The PDK used here is IHP SG13G2 with a modified .lib file: the timing, capacitance and power values were changed, while the .lef, .gds and wire RC files are unchanged. All results below are for the modified .lib, and differ from what the original PDK gives.

### config.mk
export PLATFORM = ihp-sg13g2
export DESIGN_NAME = data_unpack_stream
export DESIGN_NICKNAME = d
export VERILOG_FILES = /design/src/rtl/data_unpack_stream.sv
export SDC_FILE = /design/constraint.sdc
export NUM_CORES = 1
export LEC_CHECK = 0
export BUFFER_PORTS_ARGS = -buffer_cell sg13g2_buf_2
export CORE_MARGIN = 20
export CORE_UTILIZATION = 48
export DETAILED_ROUTE_END_ITERATION = 10
export LIB_FILES = /design/modified/sg13g2_stdcell_typ_1p20V_25C.lib
export PLACE_DENSITY = 0.76
export SLEW_MARGIN = 25
export SYNTH_ARGS = -nofsm -noshare
export SYNTH_HDL_FRONTEND = slang
export SYNTH_SLANG_ARGS = --single-unit
### constraint.sdc
create_clock -name clk -period 1.8 [get_ports clk]
set_input_delay 0 -clock clk [delete_from_list [all_inputs] [get_ports clk]]
set_output_delay 0 -clock clk [all_outputs]
set_load 0.01 [all_outputs]
### src/rtl/data_unpack_stream.sv
// data_unpack_stream: width-down converter that splits sop/eop framed IN_W-bit
// words into OUT_W-bit symbols, MSB-first, with downstream backpressure,
// optional zero-padding of the packet-end residual and a framing-error pulse.
//
// Ports
//   clk, rst_n                 clock (rising edge), async active-low reset
//   valid_in, ready_out        input word handshake
//   data_in, sop_in, eop_in    input word and its framing
//   valid_out, ready_in        output symbol handshake
//   data_out, sop_out, eop_out output symbol and its framing
//   err_out                    one-cycle pulse after a framing error
module data_unpack_stream #(
   parameter int unsigned IN_W     = 32,
   parameter int unsigned OUT_W    = 7,
   parameter int unsigned PAD_LAST = 1
) (
   input  logic             clk,
   input  logic             rst_n,
   input  logic             valid_in,
   output logic             ready_out,
   input  logic [IN_W-1:0]  data_in,
   input  logic             sop_in,
   input  logic             eop_in,
   output logic             valid_out,
   input  logic             ready_in,
   output logic [OUT_W-1:0] data_out,
   output logic             sop_out,
   output logic             eop_out,
   output logic             err_out
);

   localparam int unsigned BUF_W = IN_W + OUT_W;
   localparam int unsigned CNT_W = $clog2(BUF_W + 1);
   localparam bit          PAD   = (PAD_LAST != 0);

   // MSB-aligned bit buffer; bits at and below position BUF_W-1-cnt are always zero
   logic [BUF_W-1:0] bits_q, bits_n;
   logic [CNT_W-1:0] cnt_q, cnt_n;
   logic             open_q, open_n;
   logic             eop_held_q, eop_held_n;
   logic             sop_pend_q, sop_pend_n;
   logic             err_q, err_n;
   logic             in_xfer, out_xfer;

   // Handshake and symbol outputs are pure functions of registered state
   assign ready_out = rst_n & ~eop_held_q & (cnt_q <= CNT_W'(OUT_W));
   assign valid_out = (cnt_q >= CNT_W'(OUT_W)) | (eop_held_q & PAD & (cnt_q != '0));
   assign data_out  = bits_q[BUF_W-1 -: OUT_W];
   assign sop_out   = sop_pend_q;
   assign eop_out   = eop_held_q & (PAD ? (cnt_q <= CNT_W'(OUT_W))
                                        : (cnt_q <  CNT_W'(2 * OUT_W)));
   assign err_out   = err_q;

   assign in_xfer  = valid_in & ready_out;
   assign out_xfer = valid_out & ready_in;

   // Next state: remove the emitted symbol first, then append the accepted word
   always_comb begin
      bits_n     = bits_q;
      cnt_n      = cnt_q;
      open_n     = open_q;
      eop_held_n = eop_held_q;
      sop_pend_n = sop_pend_q;
      err_n      = 1'b0;

      if (out_xfer) begin
         sop_pend_n = 1'b0;
         if (eop_out) begin
            // final symbol of the packet: any residual is discarded here
            bits_n     = '0;
            cnt_n      = '0;
            eop_held_n = 1'b0;
            open_n     = 1'b0;
         end else begin
            bits_n = bits_q << OUT_W;
            cnt_n  = (cnt_q >= CNT_W'(OUT_W)) ? cnt_q - CNT_W'(OUT_W) : '0;
         end
      end

      if (in_xfer) begin
         if (!open_q && !sop_in) begin
            // continuation word with no open packet: dropped
            err_n = 1'b1;
         end else begin
            if (open_q && sop_in) err_n = 1'b1;
            if (!open_q) begin
               open_n     = 1'b1;
               sop_pend_n = 1'b1;
            end
            // ready_out guarantees cnt_n <= OUT_W, so the word always fits
            bits_n = bits_n | (BUF_W'(data_in) << (CNT_W'(BUF_W - IN_W) - cnt_n));
            cnt_n  = cnt_n + CNT_W'(IN_W);
            if (eop_in) eop_held_n = 1'b1;
         end
      end
   end

   // State registers
   always_ff @(posedge clk or negedge rst_n) begin
      if (!rst_n) begin
         bits_q     <= '0;
         cnt_q      <= '0;
         open_q     <= 1'b0;
         eop_held_q <= 1'b0;
         sop_pend_q <= 1'b0;
         err_q      <= 1'b0;
      end else begin
         bits_q     <= bits_n;
         cnt_q      <= cnt_n;
         open_q     <= open_n;
         eop_held_q <= eop_held_n;
         sop_pend_q <= sop_pend_n;
         err_q      <= err_n;
      end
   end

endmodule

### ihp-sg13g2_excerpts/config.mk
# Excerpt of ihp-sg13g2/config.mk
# A value set with ?= is a default, which the design's own settings replace.
export DONT_USE_CELLS += \
sg13g2_lgcp_1 \
sg13g2_sighold \
sg13g2_slgcp_1 \
sg13g2_dfrbp_2
export MIN_ROUTING_LAYER    ?= Metal2
export MAX_ROUTING_LAYER    ?= Metal5
### ihp-sg13g2_excerpts/tech.lef
# Excerpt of ihp-sg13g2/lef/sg13g2_tech.lef
LAYER Metal2
  TYPE ROUTING ;
  DIRECTION VERTICAL ;
  PITCH 0.48 ;
  WIDTH 0.20 ;
END Metal2
LAYER Metal3
  TYPE ROUTING ;
  DIRECTION HORIZONTAL ;
  PITCH 0.42 ;
  WIDTH 0.20 ;
END Metal3
LAYER Metal4
  TYPE ROUTING ;
  DIRECTION VERTICAL ;
  PITCH 0.48 ;
  WIDTH 0.20 ;
END Metal4
LAYER Metal5
  TYPE ROUTING ;
  DIRECTION HORIZONTAL ;
  PITCH 0.42 ;
  WIDTH 0.20 ;
END Metal5
# Excerpt of ihp-sg13g2/lef/sg13g2_stdcell.lef
SITE CoreSite
  CLASS CORE ;
  SIZE 0.48 BY 3.78 ;
END CoreSite
### ihp-sg13g2_excerpts/setRC.tcl
# Excerpt of ihp-sg13g2/setRC.tcl
# kohm/um and pF/um, for estimates until the routed wires are extracted.
set_layer_rc -layer Metal2 -resistance 2.53519E-03 -capacitance 1.69121E-04
set_layer_rc -layer Metal3 -resistance 1.54329E-03 -capacitance 1.82832E-04
set_layer_rc -layer Metal4 -resistance 6.31424E-04 -capacitance 1.66454E-04
set_layer_rc -layer Metal5 -resistance 6.84051E-04 -capacitance 8.57431E-05
set_wire_rc -signal -resistance 2.07259E-03 -capacitance 1.73072E-04
set_wire_rc -clock -resistance 2.48603E-03 -capacitance 1.44812E-04
### ihp-sg13g2_excerpts/modified/cells.lib
/* modified .lib (not the original values) */
/* Excerpt of the modified library that the flow read. Cells: for some kinds of gate, the type with
   the most total area after synthesis (run 1). Some cells of the worst setup path after synthesis
   (run 1) are included. Some of that path's arcs have their delay table, with only the index points
   near the path's slews and loads. Where several tables fit an arc's edges, the slowest sets its
   delay; tables that set no delay on this path are left out. The other tables are samples, cut to
   their first index points. Other cells, attributes and tables are omitted. */
/* /design/modified/sg13g2_stdcell_typ_1p20V_25C.lib (modified) */
library (sg13g2_stdcell_typ_1p20V_25C) {
  delay_model : table_lookup;
  capacitive_load_unit (1,pf);
  leakage_power_unit : "1pW";
  time_unit : "1ns";
  voltage_unit : "1V";
  nom_voltage : 1.2;
  power_lut_template (POWER_7x7ds1) {
    variable_1 : input_transition_time;
    variable_2 : total_output_net_capacitance;
  }
  lu_table_template (TIMING_DELAY_7x7ds1) {
    variable_1 : input_net_transition;
    variable_2 : total_output_net_capacitance;
  }
  power_lut_template (passive_POWER_7x1ds1) {
    variable_1 : input_transition_time;
  }
  cell (sg13g2_a21oi_1) {
    area : 9.072;
    cell_leakage_power : 85.8578;
    pin (Y) {
      direction : "output";
      function : "!((A1*A2)+B1)";
      max_capacitance : 0.3;
    }
    pin (A1) {
      direction : "input";
      capacitance : 0.00244128;
    }
    pin (A2) {
      direction : "input";
      capacitance : 0.00247009;
    }
    pin (B1) {
      direction : "input";
      capacitance : 0.00233141;
    }
  }
  cell (sg13g2_a221oi_1) {
    area : 14.5152;
    pin (Y) {
      direction : "output";
      function : "!((A1*A2)+(B1*B2)+C1)";
      max_capacitance : 0.3;
      timing () {
        related_pin : "C1";
        timing_sense : negative_unate;
        timing_type : combinational;
        when : "(!A1 * !A2 * B1 * !B2)";
        cell_rise (TIMING_DELAY_7x7ds1) {
          index_1 ("0.0186, 0.0966");
          index_2 ("0.001, 0.0234");
          values ( \
            "0.0657022, 0.246116", \
            "0.0963721, 0.280994" \
          );
        }
      }
    }
    pin (A1) {
      direction : "input";
      capacitance : 0.00240291;
    }
    pin (A2) {
      direction : "input";
      capacitance : 0.002432;
    }
    pin (B1) {
      direction : "input";
      capacitance : 0.00236887;
    }
    pin (B2) {
      direction : "input";
      capacitance : 0.00244668;
    }
    pin (C1) {
      direction : "input";
      capacitance : 0.00231328;
    }
  }
  cell (sg13g2_and2_1) {
    area : 9.072;
    pin (X) {
      direction : "output";
      function : "(A*B)";
      max_capacitance : 0.3;
      timing () {
        related_pin : "A";
        timing_sense : positive_unate;
        timing_type : combinational;
        cell_fall (TIMING_DELAY_7x7ds1) {
          index_1 ("0.0186, 0.0966, 0.174");
          index_2 ("0.001, 0.0234");
          values ( \
            "0.0535615, 0.106683", \
            "0.0854406, 0.139887", \
            "0.10531, 0.161279" \
          );
        }
      }
    }
    pin (A) {
      direction : "input";
      capacitance : 0.00241543;
    }
    pin (B) {
      direction : "input";
      capacitance : 0.00240931;
    }
  }
  cell (sg13g2_and3_1) {
    area : 12.7008;
    cell_leakage_power : 129.063;
    pin (X) {
      direction : "output";
      function : "(A*B*C)";
      max_capacitance : 0.3;
    }
    pin (A) {
      direction : "input";
      capacitance : 0.00240893;
    }
    pin (B) {
      direction : "input";
      capacitance : 0.00238869;
    }
    pin (C) {
      direction : "input";
      capacitance : 0.00239636;
    }
  }
  cell (sg13g2_buf_1) {
    area : 7.2576;
    cell_leakage_power : 94.8726;
    pin (X) {
      direction : "output";
      function : "A";
      max_capacitance : 0.3;
    }
    pin (A) {
      direction : "input";
      capacitance : 0.00219549;
    }
  }
  cell (sg13g2_buf_16) {
    area : 45.36;
    pin (X) {
      direction : "output";
      function : "A";
      max_capacitance : 4.8;
      timing () {
        related_pin : "A";
        timing_sense : positive_unate;
        timing_type : combinational;
        cell_rise (TIMING_DELAY_7x7ds1) {
          index_1 ("0.0186, 0.0966");
          index_2 ("0.001, 0.3744");
          values ( \
            "0.0531711, 0.123445", \
            "0.0889295, 0.160337" \
          );
        }
      }
    }
    pin (A) {
      direction : "input";
      capacitance : 0.0165384;
    }
  }
  cell (sg13g2_dfrbpq_1) {
    area : 48.9888;
    cell_leakage_power : 454.359;
    pin (Q) {
      direction : "output";
      function : "IQ";
      max_capacitance : 0.3;
      timing () {
        related_pin : "CLK";
        timing_sense : non_unate;
        timing_type : rising_edge;
        cell_fall (TIMING_DELAY_7x7ds1) {
          index_1 ("0.0186, 0.0966, 0.174");
          index_2 ("0.001, 0.0234, 0.039");
          values ( \
            "0.0910282, 0.12338, 0.143801", \
            "0.113217, 0.145643, 0.166146", \
            "0.128134, 0.160543, 0.181023" \
          );
        }
      }
    }
    pin (CLK) {
      direction : "input";
      capacitance : 0.00227114;
      internal_power () {
        rise_power (passive_POWER_7x1ds1) {
          index_1 ("0.0186, 0.0966, 0.174");
          values ( \
            "0.0106049, 0.0102341, 0.0102594" \
          );
        }
      }
    }
    pin (D) {
      direction : "input";
      capacitance : 0.00116409;
    }
    pin (RESET_B) {
      direction : "input";
      capacitance : 0.00417106;
    }
    ff (IQ,IQN) {
      clear : "RESET_B'";
      clocked_on : "CLK";
      next_state : "D";
    }
  }
  cell (sg13g2_inv_1) {
    area : 5.4432;
    cell_leakage_power : 59.223;
    pin (Y) {
      direction : "output";
      function : "!(A)";
      max_capacitance : 0.3;
      timing () {
        related_pin : "A";
        timing_sense : negative_unate;
        timing_type : combinational;
        cell_rise (TIMING_DELAY_7x7ds1) {
          index_1 ("0.0186, 0.0966, 0.174");
          index_2 ("0.001, 0.0234");
          values ( \
            "0.0131614, 0.054334", \
            "0.0254934, 0.0815226", \
            "0.031654, 0.103059" \
          );
        }
      }
    }
    pin (A) {
      direction : "input";
      capacitance : 0.00194987;
    }
  }
  cell (sg13g2_mux2_1) {
    area : 18.144;
    cell_leakage_power : 270.973;
    pin (X) {
      direction : "output";
      function : "(!S*A0)+(S*A1)";
      max_capacitance : 0.3;
      internal_power () {
        related_pin : "S";
        rise_power (POWER_7x7ds1) {
          index_1 ("0.0186, 0.0966, 0.174");
          index_2 ("0.001, 0.0234");
          values ( \
            "0.00916754, 0.00955194", \
            "0.00907528, 0.0094402", \
            "0.00904377, 0.00933718" \
          );
        }
      }
    }
    pin (A0) {
      direction : "input";
      capacitance : 0.00266933;
    }
    pin (A1) {
      direction : "input";
      capacitance : 0.00276923;
    }
    pin (S) {
      direction : "input";
      capacitance : 0.0048483;
    }
  }
  cell (sg13g2_mux4_1) {
    area : 38.1024;
    pin (X) {
      direction : "output";
      function : "(A0*(!S0*!S1))+(A1*(S0*!S1))+(A2*(!S0*S1))+(A3*(S0*S1))";
      max_capacitance : 0.3;
      timing () {
        related_pin : "A2";
        timing_sense : positive_unate;
        timing_type : combinational;
        cell_fall (TIMING_DELAY_7x7ds1) {
          index_1 ("0.0186, 0.0966, 0.174");
          index_2 ("0.001, 0.0234, 0.039");
          values ( \
            "0.197065, 0.291082, 0.337001", \
            "0.234122, 0.328151, 0.374583", \
            "0.263479, 0.357745, 0.40431" \
          );
        }
      }
    }
    pin (A0) {
      direction : "input";
      capacitance : 0.0026711;
    }
    pin (A1) {
      direction : "input";
      capacitance : 0.00264935;
    }
    pin (A2) {
      direction : "input";
      capacitance : 0.00266981;
    }
    pin (A3) {
      direction : "input";
      capacitance : 0.0027291;
    }
    pin (S0) {
      direction : "input";
      capacitance : 0.00791883;
    }
    pin (S1) {
      direction : "input";
      capacitance : 0.00481733;
    }
  }
  cell (sg13g2_nand3_1) {
    area : 9.072;
    cell_leakage_power : 77.5945;
    pin (Y) {
      direction : "output";
      function : "!(A*B*C)";
      max_capacitance : 0.3;
      timing () {
        related_pin : "A";
        timing_sense : negative_unate;
        timing_type : combinational;
        cell_rise (TIMING_DELAY_7x7ds1) {
          index_1 ("0.0186, 0.0966, 0.174");
          index_2 ("0.001, 0.0234");
          values ( \
            "0.0194701, 0.0679343", \
            "0.0374636, 0.1006", \
            "0.0463923, 0.126557" \
          );
        }
      }
      internal_power () {
        related_pin : "C";
        rise_power (POWER_7x7ds1) {
          index_1 ("0.0186, 0.0966");
          index_2 ("0.001, 0.0234");
          values ( \
            "0.00221195, 0.00222316", \
            "0.00201227, 0.00212281" \
          );
        }
      }
    }
    pin (A) {
      direction : "input";
      capacitance : 0.00259179;
    }
    pin (B) {
      direction : "input";
      capacitance : 0.00270854;
    }
    pin (C) {
      direction : "input";
      capacitance : 0.00268125;
    }
  }
  cell (sg13g2_nor2_1) {
    area : 7.2576;
    cell_leakage_power : 72.9727;
    pin (Y) {
      direction : "output";
      function : "!(A+B)";
      max_capacitance : 0.3;
      timing () {
        related_pin : "A";
        timing_sense : negative_unate;
        timing_type : combinational;
        cell_rise (TIMING_DELAY_7x7ds1) {
          index_1 ("0.0186, 0.0966");
          index_2 ("0.001, 0.0234, 0.039");
          values ( \
            "0.0444648, 0.183292, 0.278458", \
            "0.0695472, 0.216282, 0.311768" \
          );
        }
      }
    }
    pin (A) {
      direction : "input";
      capacitance : 0.00252376;
    }
    pin (B) {
      direction : "input";
      capacitance : 0.00242282;
    }
  }
  cell (sg13g2_o21ai_1) {
    area : 9.072;
    cell_leakage_power : 81.0496;
    pin (Y) {
      direction : "output";
      function : "!((A1+A2)*B1)";
      max_capacitance : 0.3;
      timing () {
        related_pin : "A1";
        timing_sense : negative_unate;
        timing_type : combinational;
        cell_rise (TIMING_DELAY_7x7ds1) {
          index_1 ("0.0186, 0.0966, 0.174");
          index_2 ("0.001, 0.0234");
          values ( \
            "0.0447838, 0.14983", \
            "0.0638834, 0.171541", \
            "0.0763023, 0.190123" \
          );
        }
      }
    }
    pin (A1) {
      direction : "input";
      capacitance : 0.00293325;
    }
    pin (A2) {
      direction : "input";
      capacitance : 0.00290632;
    }
    pin (B1) {
      direction : "input";
      capacitance : 0.00279238;
    }
  }
  cell (sg13g2_or2_1) {
    area : 9.072;
    cell_leakage_power : 88.4691;
    pin (X) {
      direction : "output";
      function : "(A+B)";
      max_capacitance : 0.3;
    }
    pin (A) {
      direction : "input";
      capacitance : 0.00204906;
    }
    pin (B) {
      direction : "input";
      capacitance : 0.00190661;
    }
  }
  cell (sg13g2_or3_1) {
    area : 12.7008;
    pin (X) {
      direction : "output";
      function : "(A+B+C)";
      max_capacitance : 0.3;
      timing () {
        related_pin : "B";
        timing_sense : positive_unate;
        timing_type : combinational;
        cell_fall (TIMING_DELAY_7x7ds1) {
          index_1 ("0.0186, 0.0966");
          index_2 ("0.001, 0.0234, 0.039");
          values ( \
            "0.10761, 0.170599, 0.202384", \
            "0.131268, 0.194483, 0.22661" \
          );
        }
      }
    }
    pin (A) {
      direction : "input";
      capacitance : 0.00215321;
    }
    pin (B) {
      direction : "input";
      capacitance : 0.00209793;
    }
    pin (C) {
      direction : "input";
      capacitance : 0.00199456;
    }
  }
  cell (sg13g2_xor2_1) {
    area : 14.5152;
    cell_leakage_power : 179.272;
    pin (X) {
      direction : "output";
      function : "(A^B)";
      max_capacitance : 0.3;
      timing () {
        related_pin : "A";
        timing_sense : non_unate;
        timing_type : combinational;
        cell_rise (TIMING_DELAY_7x7ds1) {
          index_1 ("0.0186, 0.0966");
          index_2 ("0.001, 0.0234, 0.039");
          values ( \
            "0.0534408, 0.173507, 0.25574", \
            "0.079479, 0.203628, 0.286129" \
          );
        }
      }
    }
    pin (A) {
      direction : "input";
      capacitance : 0.00413659;
    }
    pin (B) {
      direction : "input";
      capacitance : 0.00369764;
    }
  }
}
The following results are with the modified .lib, not the original.
Yosys cells after proc, flatten, opt, wreduce, memory -nomap -nowiden
Index checks and enable logic that the tools add are counted.
{"block": "classes", "n_shift": 1, "muxes": 26, "magnitude_cmp": 2, "n_reduce_logical": 5, "n_bitwise": 9, "addsub": 3}
{"operator": "39-bit two-way mux", "n": 4}
{"operator": "39-bit OR", "n": 1}
{"operator": "32-bit by 6-bit << shifter with 39-bit output", "n": 1}
{"operator": "6-bit two-way mux", "n": 5}
{"operator": "1-bit two-way mux", "n": 17}
{"operator": "6-bit adder (second input constant)", "n": 1}
{"operator": "1-bit AND", "n": 6}
{"operator": "6-bit by 3-bit >= comparator with 1-bit output (second input constant)", "n": 1}
{"operator": "6-bit by 3-bit <= comparator with 1-bit output (second input constant)", "n": 1}
{"operator": "6-bit nonzero test", "n": 1}
{"operator": "3-bit by 6-bit subtractor with 6-bit output (first input constant)", "n": 1}
{"operator": "6-bit by 3-bit subtractor with 6-bit output (second input constant)", "n": 1}
{"operator": "1-bit logical AND", "n": 2}
{"operator": "1-bit logical NOT", "n": 2}
{"operator": "1-bit inverter", "n": 1}
{"operator": "1-bit OR", "n": 1}
{"block": "totals", "wordCells": 52, "register_bits": 49}

Logic depth before layout (Yosys ltp)
Gate-level depths: netlist (run 1).
{"block": "logic_depth", "word_depth": 10, "ltp_mapped": 13, "mapped_depth_nobuf": 8}

Worst setup path after synthesis (run 1)
OpenSTA, ideal clock, no wires.
{"block": "synth_path", "path_type": "register -> register", "start": "reg cnt_q[4]", "end": "reg bits_q[16]", "path_slack_ns": 0.384, "path_buffers": 4, "arrival_ns": 1.343, "stages_incl_launch_ff": 12, "setup_ns": 0.073, "cell_sequence": "dfrbpq_1 > buf_8 > or3_1 > buf_4 > a221oi_1 > buf_4 > buf_16 > mux2_1 > and2_1 > mux4_1 > mux2_1 > a21oi_1"}
{"block": "synth_between", "elab_chain_len": 10}
{"item": "start: declaration", "line": "38", "rtl": "logic [CNT_W-1:0] cnt_q, cnt_n;"}
{"item": "start signal: assignment", "line": "109", "rtl": "cnt_q <= cnt_n;"}
{"item": "branches (longest 9 deep; another with 6-bit by 3-bit subtractor with 6-bit output)"}
{"item": "39-bit two-way mux *", "line": "80", "rtl": "if (in_xfer) begin"}
{"item": "via bits_n[16]", "line": "37", "rtl": "logic [BUF_W-1:0] bits_q, bits_n;"}
{"item": "end signal: assignment", "line": "108", "rtl": "bits_q <= bits_n;"}
{"item": "end: declaration", "line": "37"}
Mark *: on every way through the listed nets, which the timed path passes.

Final worst setup path (run 1)
{"block": "layout_path", "start": "reg cnt_q[4]", "end": "reg bits_q[9]"}
Same word-level chain as after synthesis.

Use of the excerpt's cells after synthesis (run 1)
{"cell_type": "dfrbpq_1", "n": 49, "area_um2": 2400.5}
{"cell_type": "mux2_1", "n": 42, "area_um2": 762.0}
{"cell_type": "mux4_1", "n": 20, "area_um2": 762.0}
{"cell_type": "nand3_1", "n": 60, "area_um2": 544.3}
{"cell_type": "a21oi_1", "n": 44, "area_um2": 399.2}
{"cell_type": "o21ai_1", "n": 39, "area_um2": 353.8}
{"cell_type": "a221oi_1", "n": 19, "area_um2": 275.8}
{"cell_type": "buf_1", "n": 38, "area_um2": 275.8}
{"cell_type": "nor2_1", "n": 36, "area_um2": 261.3}
{"cell_type": "and3_1", "n": 16, "area_um2": 203.2}
{"cell_type": "inv_1", "n": 29, "area_um2": 157.9}
{"cell_type": "and2_1", "n": 17, "area_um2": 154.2}
{"cell_type": "buf_16", "n": 1, "area_um2": 45.4}
{"cell_type": "or2_1", "n": 5, "area_um2": 45.4}
{"cell_type": "xor2_1", "n": 2, "area_um2": 29.0}
{"cell_type": "or3_1", "n": 2, "area_um2": 25.4}
{"cell_type": "other types (17)", "n": 171, "area_um2": 1655.8}
{"cell_type": "total", "n": 590, "area_um2": 8350.9}

Cell delays on the worst setup path before layout (run 1)
OpenSTA, ideal clock, no wires.
{"block": "synth_path_start", "path_type": "register -> register", "launch_clk_at_ns": 0.0000}
{"cell_type": "dfrbpq_1", "pins": "CLK to Q", "edge_in_out": "rise to fall", "in_slew_ns": 0.0000, "fanout": 1, "load_pF": 0.0082, "cell_delay_ns": 0.0961, "out_arrival_ns": 0.0961}
{"cell_type": "buf_8", "pins": "A to X", "edge_in_out": "fall to fall", "in_slew_ns": 0.0207, "fanout": 8, "load_pF": 0.0244, "cell_delay_ns": 0.0686, "out_arrival_ns": 0.1647}
{"cell_type": "or3_1", "pins": "B to X", "edge_in_out": "fall to fall", "in_slew_ns": 0.0235, "fanout": 1, "load_pF": 0.0034, "cell_delay_ns": 0.1160, "out_arrival_ns": 0.2807}
{"cell_type": "buf_4", "pins": "A to X", "edge_in_out": "fall to fall", "in_slew_ns": 0.0300, "fanout": 5, "load_pF": 0.0122, "cell_delay_ns": 0.0719, "out_arrival_ns": 0.3526}
{"cell_type": "a221oi_1", "pins": "C1 to Y", "edge_in_out": "fall to rise", "in_slew_ns": 0.0237, "fanout": 1, "load_pF": 0.0037, "cell_delay_ns": 0.0898, "out_arrival_ns": 0.4424}
{"cell_type": "buf_4", "pins": "A to X", "edge_in_out": "rise to rise", "in_slew_ns": 0.1265, "fanout": 6, "load_pF": 0.0413, "cell_delay_ns": 0.1499, "out_arrival_ns": 0.5923}
{"cell_type": "buf_16", "pins": "A to X", "edge_in_out": "rise to rise", "in_slew_ns": 0.0578, "fanout": 10, "load_pF": 0.0436, "cell_delay_ns": 0.0792, "out_arrival_ns": 0.6715}
{"cell_type": "mux2_1", "pins": "S to X", "edge_in_out": "rise to fall", "in_slew_ns": 0.0252, "fanout": 2, "load_pF": 0.0046, "cell_delay_ns": 0.1764, "out_arrival_ns": 0.8479}
{"cell_type": "and2_1", "pins": "A to X", "edge_in_out": "fall to fall", "in_slew_ns": 0.0465, "fanout": 3, "load_pF": 0.0079, "cell_delay_ns": 0.0814, "out_arrival_ns": 0.9293}
{"cell_type": "mux4_1", "pins": "A2 to X", "edge_in_out": "fall to fall", "in_slew_ns": 0.0337, "fanout": 2, "load_pF": 0.0050, "cell_delay_ns": 0.2209, "out_arrival_ns": 1.1502}
{"cell_type": "mux2_1", "pins": "A1 to X", "edge_in_out": "fall to fall", "in_slew_ns": 0.0517, "fanout": 1, "load_pF": 0.0025, "cell_delay_ns": 0.1338, "out_arrival_ns": 1.2840}
{"cell_type": "a21oi_1", "pins": "A1 to Y", "edge_in_out": "fall to rise", "in_slew_ns": 0.0400, "fanout": 1, "load_pF": 0.0012, "cell_delay_ns": 0.0593, "out_arrival_ns": 1.3433}
{"block": "synth_path_end", "arrival_ns": 1.3433, "required_time_ns": 1.7273, "path_slack_ns": 0.3840}

The following results are with the modified .lib, not the original.
==> out/metrics.yaml, run 1 <==
synthesis:
  ys_seq_area_frac: 0.2874
  yosysTopAreaCell: "dfrbpq_1"
  synth.area.top_cells: "dfrbpq_1, mux4_1, mux2_1"
  ys_seq_elements: 49
  synth_cells: 590
  yosysWarnings: 1
  yosys.area.top_type_share: 0.2874
  syn_area_um2: 8352
  syn_nets: 628
  syn_area_per_cell_um2: 14.16
  ys_types: 33
  ys.flop_type: "dfrbpq_1"
place:
  place_area_um2: 8885
  hpwlAfterDp_mm: 16.12
  gp_routability_congestion: 0.5280
  dp_cells: 666
  io_buffers: 49
sta:
  relSlewSlack: 0.8553
  setup_viol: 0
  layout_min_cycle_time_ns: 1.696
  fmax_mhz: 589.6
  period_share: 0.9422
  final_hold_viol_count: 0
  setup-tns-final_ns: 0
  worstMarginPinSlew_ns: 0.3628
  finalClockSkew_ns: 0.005462
  whs_ns: 0.05632
  slew_violations: 0
  drv_fanout: 0
  rsz0062_at_grt: "false"
detailed_routing:
  metal3_length_mm: 9.302
  via_per_inst: 7.105
  drt_iter0_markers: 301
  wl_metal4_mm: 1.038
  post_drt_wl_per_cell_um: 28.78
  totalWireLength_mm: 20.06
  drc_errors: 0
  vias: 4952
  ant_nets: 0
  dr.pass1.iters: 5
  wl_metal2_mm: 9.709
power_and_ir_drop:
  peakVddDrop_mv: 6.887
  p_leak_nw: 408.4
  power.internal_mw: 4.473
  p_clk_frac: 0.050
  pwr-share-comb: 0.675
  switching_share: 0.4227
  seq_power_share: 0.275
  p_per_area_nw_per_um2: 835.5
  p_switching_mw: 3.276
  p_total_mw: 7.750
final_layout:
  layout.nets: 730
  final_cell_count_no_fill: 697
  drive_above_1_share: 0.1133
  multiInputGateArea_um2: 5233
  nFillCells: 977
  seqCellArea_um2: 2400
  n_antenna_cell: 0
  final_cell_mix: "buf_1, nand2_1, buf_2"
  layout_commonest_cell: "buf_1"
  syn_to_final_growth_pct: 11.06
  design_area_um2: 9275
floorplanning:
  rows: 34
  pin_count: 50
  fp.dieW_um: 171.9
  die_y_um: 171.9
  taps: 0
  start_util: 0.4941
  dieArea_um2: 29550
  coreArea_um2: 16900
global_routing:
  antenna_found_initial: 0
  grt_use_metal3: 0.1504
  overflow: 0
  grt_use_metal2: 0.2197
  grt_pass1_wl_mm: 30.95
  busiest_layer: "Metal2"
  grt_start_max_net_pins: 9
  grt_pass1_vias: 4886
  grtUsagemetal4: 0.003753
  grtUsageTotal: 0.09144
worst_setup_path:
  crit_start: "cnt_q[4]$_DFF_PN0_"
  path_class: "reg2reg"
  crit_chain: "nor3_2 -> buf_1 -> nand2_1 -> a221oi_1 -> buf_1 -> buf_2 -> buf_1 -> mux4_1 -> a21o_1 -> nand3_1"
  cp_slowest_cell: "mux4_1"
  crit_arrival_ns: 1.85
  crit_top_cell: "buf_1"
  setup.worst_path.end_class: "flip-flop"
  cpPeakStageDelay_ns: 0.29
  critPathMaxFanout: 8
  r2r_start: "cnt_q[4]$_DFF_PN0_"
  start_kind: "flip-flop"
  cp.required_ns: 1.95
clock_network:
  cts.sinks: 49
  cts_root_buf: "buf_4"
  tritoncts: "done"
  clock_path_buffers: 2
  numCtsBuffers: 9
  path_clk_slew_ns: 0.05
  h-tree-depth: 3
  insertion_delay_ns: 0.22
status:
  status: "complete, no violations"
job:
  maxCapViolations: 0
worst_hold_path:
  hp-class: "in2reg"
  worstHoldStart: "data_in[31]"
[critical path, delay by kind of cell (launching register included)]
kind	cells	cell delay, ns
compound gates	2	0.34
buf+inv	4	0.63
flops	1	0.14
mux	1	0.29
simple gates	3	0.21
[Yosys cell counts (all sizes together), types with 16 or more instances]
library cell,count
nand2,65
buf,60
nand3,60
dfrbpq,49
a21oi,44
mux2,42
o21ai,39
nor2,36
inv,30
a22oi,20
mux4,20
a221oi,19
a21o,18
and2,17
and3,16
[layout make-up]
type                            instances  area share
Inverter                               30     0.01780
Multi-Input combinational cell        451      0.5642
Sequential cell                        49      0.2588
Timing Repair Buffer                  151      0.1383
Clock buffer                           16     0.02093
[power by group through the flow]
stage,logic [mW],registers (mW),clock network (mW)
after floorplan,3.92,2.06,0
after global placement,4.91,2.13,0
after detailed placement,5.03,2.15,0
after CTS,5.06,2.13,0.394
after global routing,5.64,2.16,0.437
final,5.23,2.13,0.384
[layer usage]
metal   part of all wire  vias up
Metal4             0.052        4
Metal2              0.48     2340
Metal3              0.46      199
Metal1                 -     2409
Metal5           0.00040        -
[cell families after synthesis]
| family | Yosys count | synth area share |
|---|---|---|
| and+or+nand+nor | 246 | 0.2616 |
| AOI/OAI and AO/OA | 140 | 0.1765 |
| buffers and inverters | 90 | 0.08669 |
| muxes | 62 | 0.1825 |
| DFF | 49 | 0.2874 |
| xor gates and xnor gates | 3 | 0.005214 |
[worst paths after layout]
kind	slack, ns	depth (start not counted)	to
setup / recovery	0.10	10	bits_q[9]$_DFF_PN0_
hold / removal	0.06	5	bits_q[34]$_DFF_PN0_
setup reg to reg	0.10	10	bits_q[9]$_DFF_PN0_
hold reg to reg	0.17	2	bits_q[0]$_DFF_PN0_
max in group asynchronous	1.06	4	bits_q[37]$_DFF_PN0_
min in group asynchronous	0.28	2	err_out$_DFF_PN0_
[stage by stage]
stage / util / setup WS (ns)
final: 0.5487 / 0.1041
after global routing: 0.5487 / 0.002684
after floorplan: - / 0.3840
after global placement: 0.5257 / 0.1062
after CTS: 0.5439 / 0.05690
after detailed placement: 0.5257 / 0.07461
[sequential cells by signal, indices dropped and copies added, names as in the netlist]
register / flops
bits_q: 39
err_out: 1
open_q: 1
sop_out: 1
eop_held_q: 1
cnt_q: 6
[timing repair]
action	CTS	global route
gates resized for setup	0	2
setup buffers	0	8
hold buffers	7	0
endpoints found under the setup margin	0	16
hold endpoints to repair	8	0
Note: power is estimated with default switching activity, not from simulation.
==> inputs of run 2 (changes only) <==
- BUFFER_PORTS_ARGS: -buffer_cell sg13g2_buf_2 -> unset
- DONT_BUFFER_PORTS: unset -> 1
- PLACE_DENSITY: 0.76 -> 0.73
- REMOVE_ABC_BUFFERS: unset -> 1
The following results are with the modified .lib, not the original.
==> run 2 against run 1 <==
Effect of this change: design area fell by 4.7%; count of clock-buffer cells in the layout did not move; critical path type unchanged; critical path depth fell by 1; routed wire length fell by 2.1%; sequential share of layout area increased by 1.3 points.
==> out/metrics.yaml, run 2 (same netlist as run 1, synthesis figures left out) <==
status:
  status: "complete, no violations"
worst_setup_path:
  path_class: "reg2reg"
  rr_endpoint: "bits_q[21]$_DFF_PN0_"
  crit_arrival_ns: 1.82
  cp_slowest_cell: "mux4_1"
  crit_top_cell: "mux2_1"
  cp.required_ns: 1.94
  setup.worst_path.end_class: "flip-flop"
  r2r_cells: 9
  cp_top_family: "multiplexers"
  ff2ff_setup_slack_ns: 0.12
  critPathMaxFanout: 8
  cpPeakStageDelay_ns: 0.26
  crit_chain: "or3_2 -> a221oi_1 -> buf_8 -> buf_2 -> mux2_1 -> and4_1 -> mux4_1 -> mux2_1 -> a21oi_1"
  crit_start: "cnt_q[4]$_DFF_PN0_"
  r2r_start: "cnt_q[4]$_DFF_PN0_"
  cp_num_buf_inv: 2
  start_kind: "flip-flop"
  cp-endpoint: "bits_q[21]$_DFF_PN0_"
  cp.depth: 9
sta:
  finalClockSkew_ns: 0.006713
  whs_ns: 0.01676
  setup_slack_ns: 0.1217
  slew_violations: 0
  drv_fanout: 0
  final_hold_viol_count: 0
  relSlewSlack: 0.8245
  fmax_mhz: 595.8
  period_share: 0.9324
  layout_min_cycle_time_ns: 1.678
  worstMarginPinSlew_ns: 0.4401
  setup_viol: 0
floorplanning:
  pin_count: 50
  start_util: 0.4941
  coreArea_um2: 16900
  dieArea_um2: 29550
  die_y_um: 171.9
  taps: 0
  fp.dieW_um: 171.9
  rows: 34
place:
  place_area_um2: 8372
  post-place-ws_ns: 0.08967
  dp_cells: 600
  hpwlAfterDp_mm: 15.12
  gp_routability_congestion: 0.5219
  io_buffers: 0
worst_hold_path:
  hp-class: "in2reg"
final_layout:
  drive_above_1_share: 0.05651
  top_register: "bits_q"
  multiInputGateArea_um2: 5235
  largest_register_ffs: 39
  design_area_um2: 8836
  top_regs: "bits_q x39, cnt_q x6"
  nFillCells: 979
  seqCellArea_um2: 2400
  layout_commonest_cell: "buf_1"
  syn_to_final_growth_pct: 5.801
  final_cell_mix: "buf_1, nand2_1, nand3_1"
  layout.nets: 670
  final_cell_count_no_fill: 637
  n_antenna_cell: 0
clock_network:
  h-tree-depth: 3
  insertion_delay_ns: 0.22
  cts_root_buf: "buf_4"
  cts.sinks: 49
  path_clk_slew_ns: 0.05
  numCtsBuffers: 9
  tritoncts: "done"
  clock_path_buffers: 2
job:
  maxCapViolations: 0
global_routing:
  grt_start_max_net_pins: 50
  grtUsageTotal: 0.08813
  overflow: 0
  grt_pass1_wl_mm: 29.71
  grt_pass1_vias: 4494
  antenna_found_initial: 0
detailed_routing:
  drc_errors: 0
  drt_iter0_markers: 326
  dr.pass1.iters: 4
  post_drt_wl_per_cell_um: 30.82
  ant_nets: 0
  vias: 4719
  totalWireLength_mm: 19.63
  via_per_inst: 7.408
-- run 2: worst min-delay path, delay by kind of cell --
family | cells | cell delay [ns]
AOI/OAI and AO/OA | 3 | 0.19
and+or+nand+nor | 1 | 0.02
-- run 2: layout make-up --
type                            count  area share
Inverter                           30     0.01869
Multi-Input combinational cell    451      0.5924
Clock buffer                       16     0.02197
Sequential cell                    49      0.2717
Timing Repair Buffer               91     0.09528
-- run 2: stage by stage --
stage	TNS, ns	util
after floorplan	-81.38	-
after global routing	-0.01986	0.5228
final	0	0.5228
after global placement	0	0.4948
after CTS	0	0.5174
after detailed placement	0	0.4953
-- run 2: worst min-delay path by stage --
| stage | depth (start not counted) | to | start |
|---|---|---|---|
| global placement | 0 | bits_q[1]$_DFF_PN0_ | rst_n |
| CTS | 4 | bits_q[36]$_DFF_PN0_ | data_in[30] |
| floorplan | 0 | bits_q[0]$_DFF_PN0_ | rst_n |
| finish | 4 | bits_q[36]$_DFF_PN0_ | data_in[30] |
| detailed placement | 0 | bits_q[4]$_DFF_PN0_ | rst_n |
| global route | 4 | bits_q[36]$_DFF_PN0_ | data_in[30] |
-- run 2: timing repair --
action | in CTS | in global routing
resized for setup | 0 | 4
endpoints found under the hold margin | 60 | 0
setup buffers | 0 | 2
setup endpoints to repair | 0 | 9
hold buffers | 11 | 0
-- run 2: layer usage --
| metal | part of all wire | routed length [µm] | vias to the layer above | global-route usage |
|---|---|---|---|---|
| Metal4 | 0.062 | 1226 | 0 | 0.003127 |
| Metal3 | 0.44 | 8548 | 213 | 0.1357 |
| Metal1 | - | - | 2286 | - |
| Metal2 | 0.50 | 9859 | 2220 | 0.2244 |
| Metal5 | 0 | 0 | - | 0 |
Power of run 2 is left out: the tool's default activity adds up to more than one toggle a clock period on the data nets, which glitch-free logic cannot reach.
==> inputs of run 3 (changes only) <==
- ABC_AREA: unset -> 1
The following results are with the modified .lib, not the original.
==> run 3 against run 2 <==
Effect of this change: global-route usage is 0.85 points lower; clock skew fell by 0.0012 ns; utilization shrank 0.42 points; cell count is 8.5% higher; first-iteration DRC count down 3.4%; routed wire length is 17% lower.
==> out/metrics.yaml, run 3 <==
clock_network:
  numCtsBuffers: 9
  cts.sinks: 49
  tritoncts: "done"
  cts_root_buf: "buf_4"
  insertion_delay_ns: 0.22
  clock_path_buffers: 2
  path_clk_slew_ns: 0.04
  h-tree-depth: 3
worst_setup_path:
  rr_endpoint: "bits_q[6]$_DFF_PN0_"
  r2r_start: "cnt_q[3]$_DFF_PN0_"
  path_class: "reg2reg"
  ff2ff_setup_slack_ns: 0.18
  start_kind: "flip-flop"
  r2r_cells: 17
  crit_start: "cnt_q[3]$_DFF_PN0_"
  crit_arrival_ns: 1.78
  critPathMaxFanout: 8
  setup.worst_path.end_class: "flip-flop"
  cp.required_ns: 1.95
detailed_routing:
  drt_iter0_markers: 315
  post_drt_wl_per_cell_um: 23.72
  wl_metal4_um: 917
  wl_metal2_mm: 8.114
  metal3_length_mm: 7.356
  totalWireLength_mm: 16.39
  dr.pass1.iters: 4
  drc_errors: 0
  vias: 4450
  via_per_inst: 6.440
  ant_nets: 0
final_layout:
  final_cell_count_no_fill: 691
  layout_commonest_cell: "nand2_1"
  seqCellArea_um2: 2400
  n_antenna_cell: 0
  final_cell_mix: "nand2_1, nand3_1, inv_1"
  layout.nets: 724
  drive_above_1_share: 0.08104
  largest_register_ffs: 39
  nFillCells: 931
  top_regs: "bits_q x39, cnt_q x6"
  top_register: "bits_q"
  syn_to_final_growth_pct: 3.513
  multiInputGateArea_um2: 4102
synthesis:
  synth_cells: 644
  syn_area_um2: 7591
  synth.area.top_cells: "dfrbpq_1, nand3_1, nand2_1"
  syn_area_per_cell_um2: 11.79
  yosys.area.top_type_share: 0.3162
  ys_types: 24
  yosys-top-cells-count: "nand2_1, nand3_1, inv_1"
  ys_seq_area_frac: 0.3162
  synth_most_common_cell: "nand2_1"
  ys_seq_elements: 49
  yosysTopAreaCell: "dfrbpq_1"
  yosysWarnings: 1
  ys.flop_type: "dfrbpq_1"
worst_hold_path:
  worstHoldStart: "data_in[1]"
  holdPathStages: 3
  hp-class: "in2reg"
  min_to: "bits_q[5]$_DFF_PN0_"
global_routing:
  grt_pass1_vias: 4281
  grt_pass1_wl_mm: 26.19
  grt_use_metal3: 0.1229
  grtUsageTotal: 0.07964
  antenna_found_initial: 0
  grt_use_metal2: 0.2046
  grtUsagemetal4: 0.0006496
  grt_start_max_net_pins: 50
  overflow: 0
  busiest_layer: "Metal2"
place:
  dp_cells: 647
  hpwlAfterDp_mm: 13.08
  io_buffers: 0
  gp_routability_congestion: 0.5056
sta:
  drv_fanout: 0
  worstMarginPinSlew_ns: 0.3173
  setup_viol: 0
  final_hold_viol_count: 0
  slew_violations: 0
  finalClockSkew_ns: 0.005538
  fmax_mhz: 616.5
  setup-tns-final_ns: 0
  layout_min_cycle_time_ns: 1.622
  relSlewSlack: 0.8735
  rsz0062_at_grt: "false"
  period_share: 0.9012
floorplanning:
  die_y_um: 165.8
  fp.dieW_um: 165.8
  coreArea_um2: 15150
  rows: 32
  dieArea_um2: 27480
  taps: 0
  pin_count: 50
  start_util: 0.5010
status:
  status: "complete, no violations"
job:
  maxCapViolations: 0
-- run 3: timing repair --
action / CTS / global route
endpoints found under the setup margin: 0 / 2
hold buffers: 17 / 0
resized for setup: 0 / 2
hold endpoints to repair: 63 / 0
setup buffers: 0 / 3
-- run 3: stage by stage --
step | hold WS, ns | cell area [µm²] | worst slack (ns) | util
4_1_cts | 0.01194 | 7775 | 0.06063 | 0.5131
3_3_place_gp | 0.06978 | 7303 | 0.2897 | 0.4819
5_1_grt | 0.03438 | 7858 | 0.02073 | 0.5186
2_1_floorplan | 0.05723 | 6926 | 0.02586 | -
3_5_place_dp | 0.07209 | 7303 | 0.2215 | 0.4819
6_report | 0.03519 | 7858 | 0.1778 | 0.5186
-- run 3: kinds of logic after synthesis --
kind of cell | Yosys count | share of synthesized area
AOI/OAI and AO/OA | 68 | 0.08907
xor gates and xnor gates | 1 | 0.001912
and+or+nand+nor | 406 | 0.4470
buffers and inverters | 119 | 0.1434
muxes | 1 | 0.002390
DFF | 49 | 0.3162
-- run 3: worst max-delay path by stage --
stage,endpoint,cells after the start
CTS,bits_q[4]$_DFF_PN0_,15
global placement,bits_q[37]$_DFF_PN0_,18
global route,bits_q[6]$_DFF_PN0_,17
detailed placement,bits_q[37]$_DFF_PN0_,18
floorplan,bits_q[35]$_DFF_PN0_,19
finish,bits_q[6]$_DFF_PN0_,17
-- run 3: worst max-delay path: stages (launching register included) --
cell and delay, ns:
dfrbpq_1 0.11, inv_2 0.02, nand3_1 0.12, inv_2 0.04
nand2_2 0.03, inv_2 0.02, nand2_2 0.07, nand2_2 0.07
inv_4 0.03, o21ai_1 0.15, buf_1 0.13, inv_2 0.04
buf_1 0.11, buf_1 0.13, nand3_1 0.05, nand3_1 0.05
dlygate4sd3_1 0.36, nand3_1 0.03
-- run 3: layout make-up --
class | instances | area share
Inverter | 71 | 0.05380
Multi-Input combinational cell | 476 | 0.5221
Sequential cell | 49 | 0.3055
Clock buffer | 16 | 0.02471
Timing Repair Buffer | 79 | 0.09397
-- run 3: metal layers --
| layer | up-vias | share of wire |
|---|---|---|
| Metal2 | 2019 | 0.50 |
| Metal3 | 189 | 0.45 |
| Metal1 | 2242 | - |
| Metal4 | 0 | 0.056 |
| Metal5 | - | 0 |
Power of run 3 is left out for the same reason.
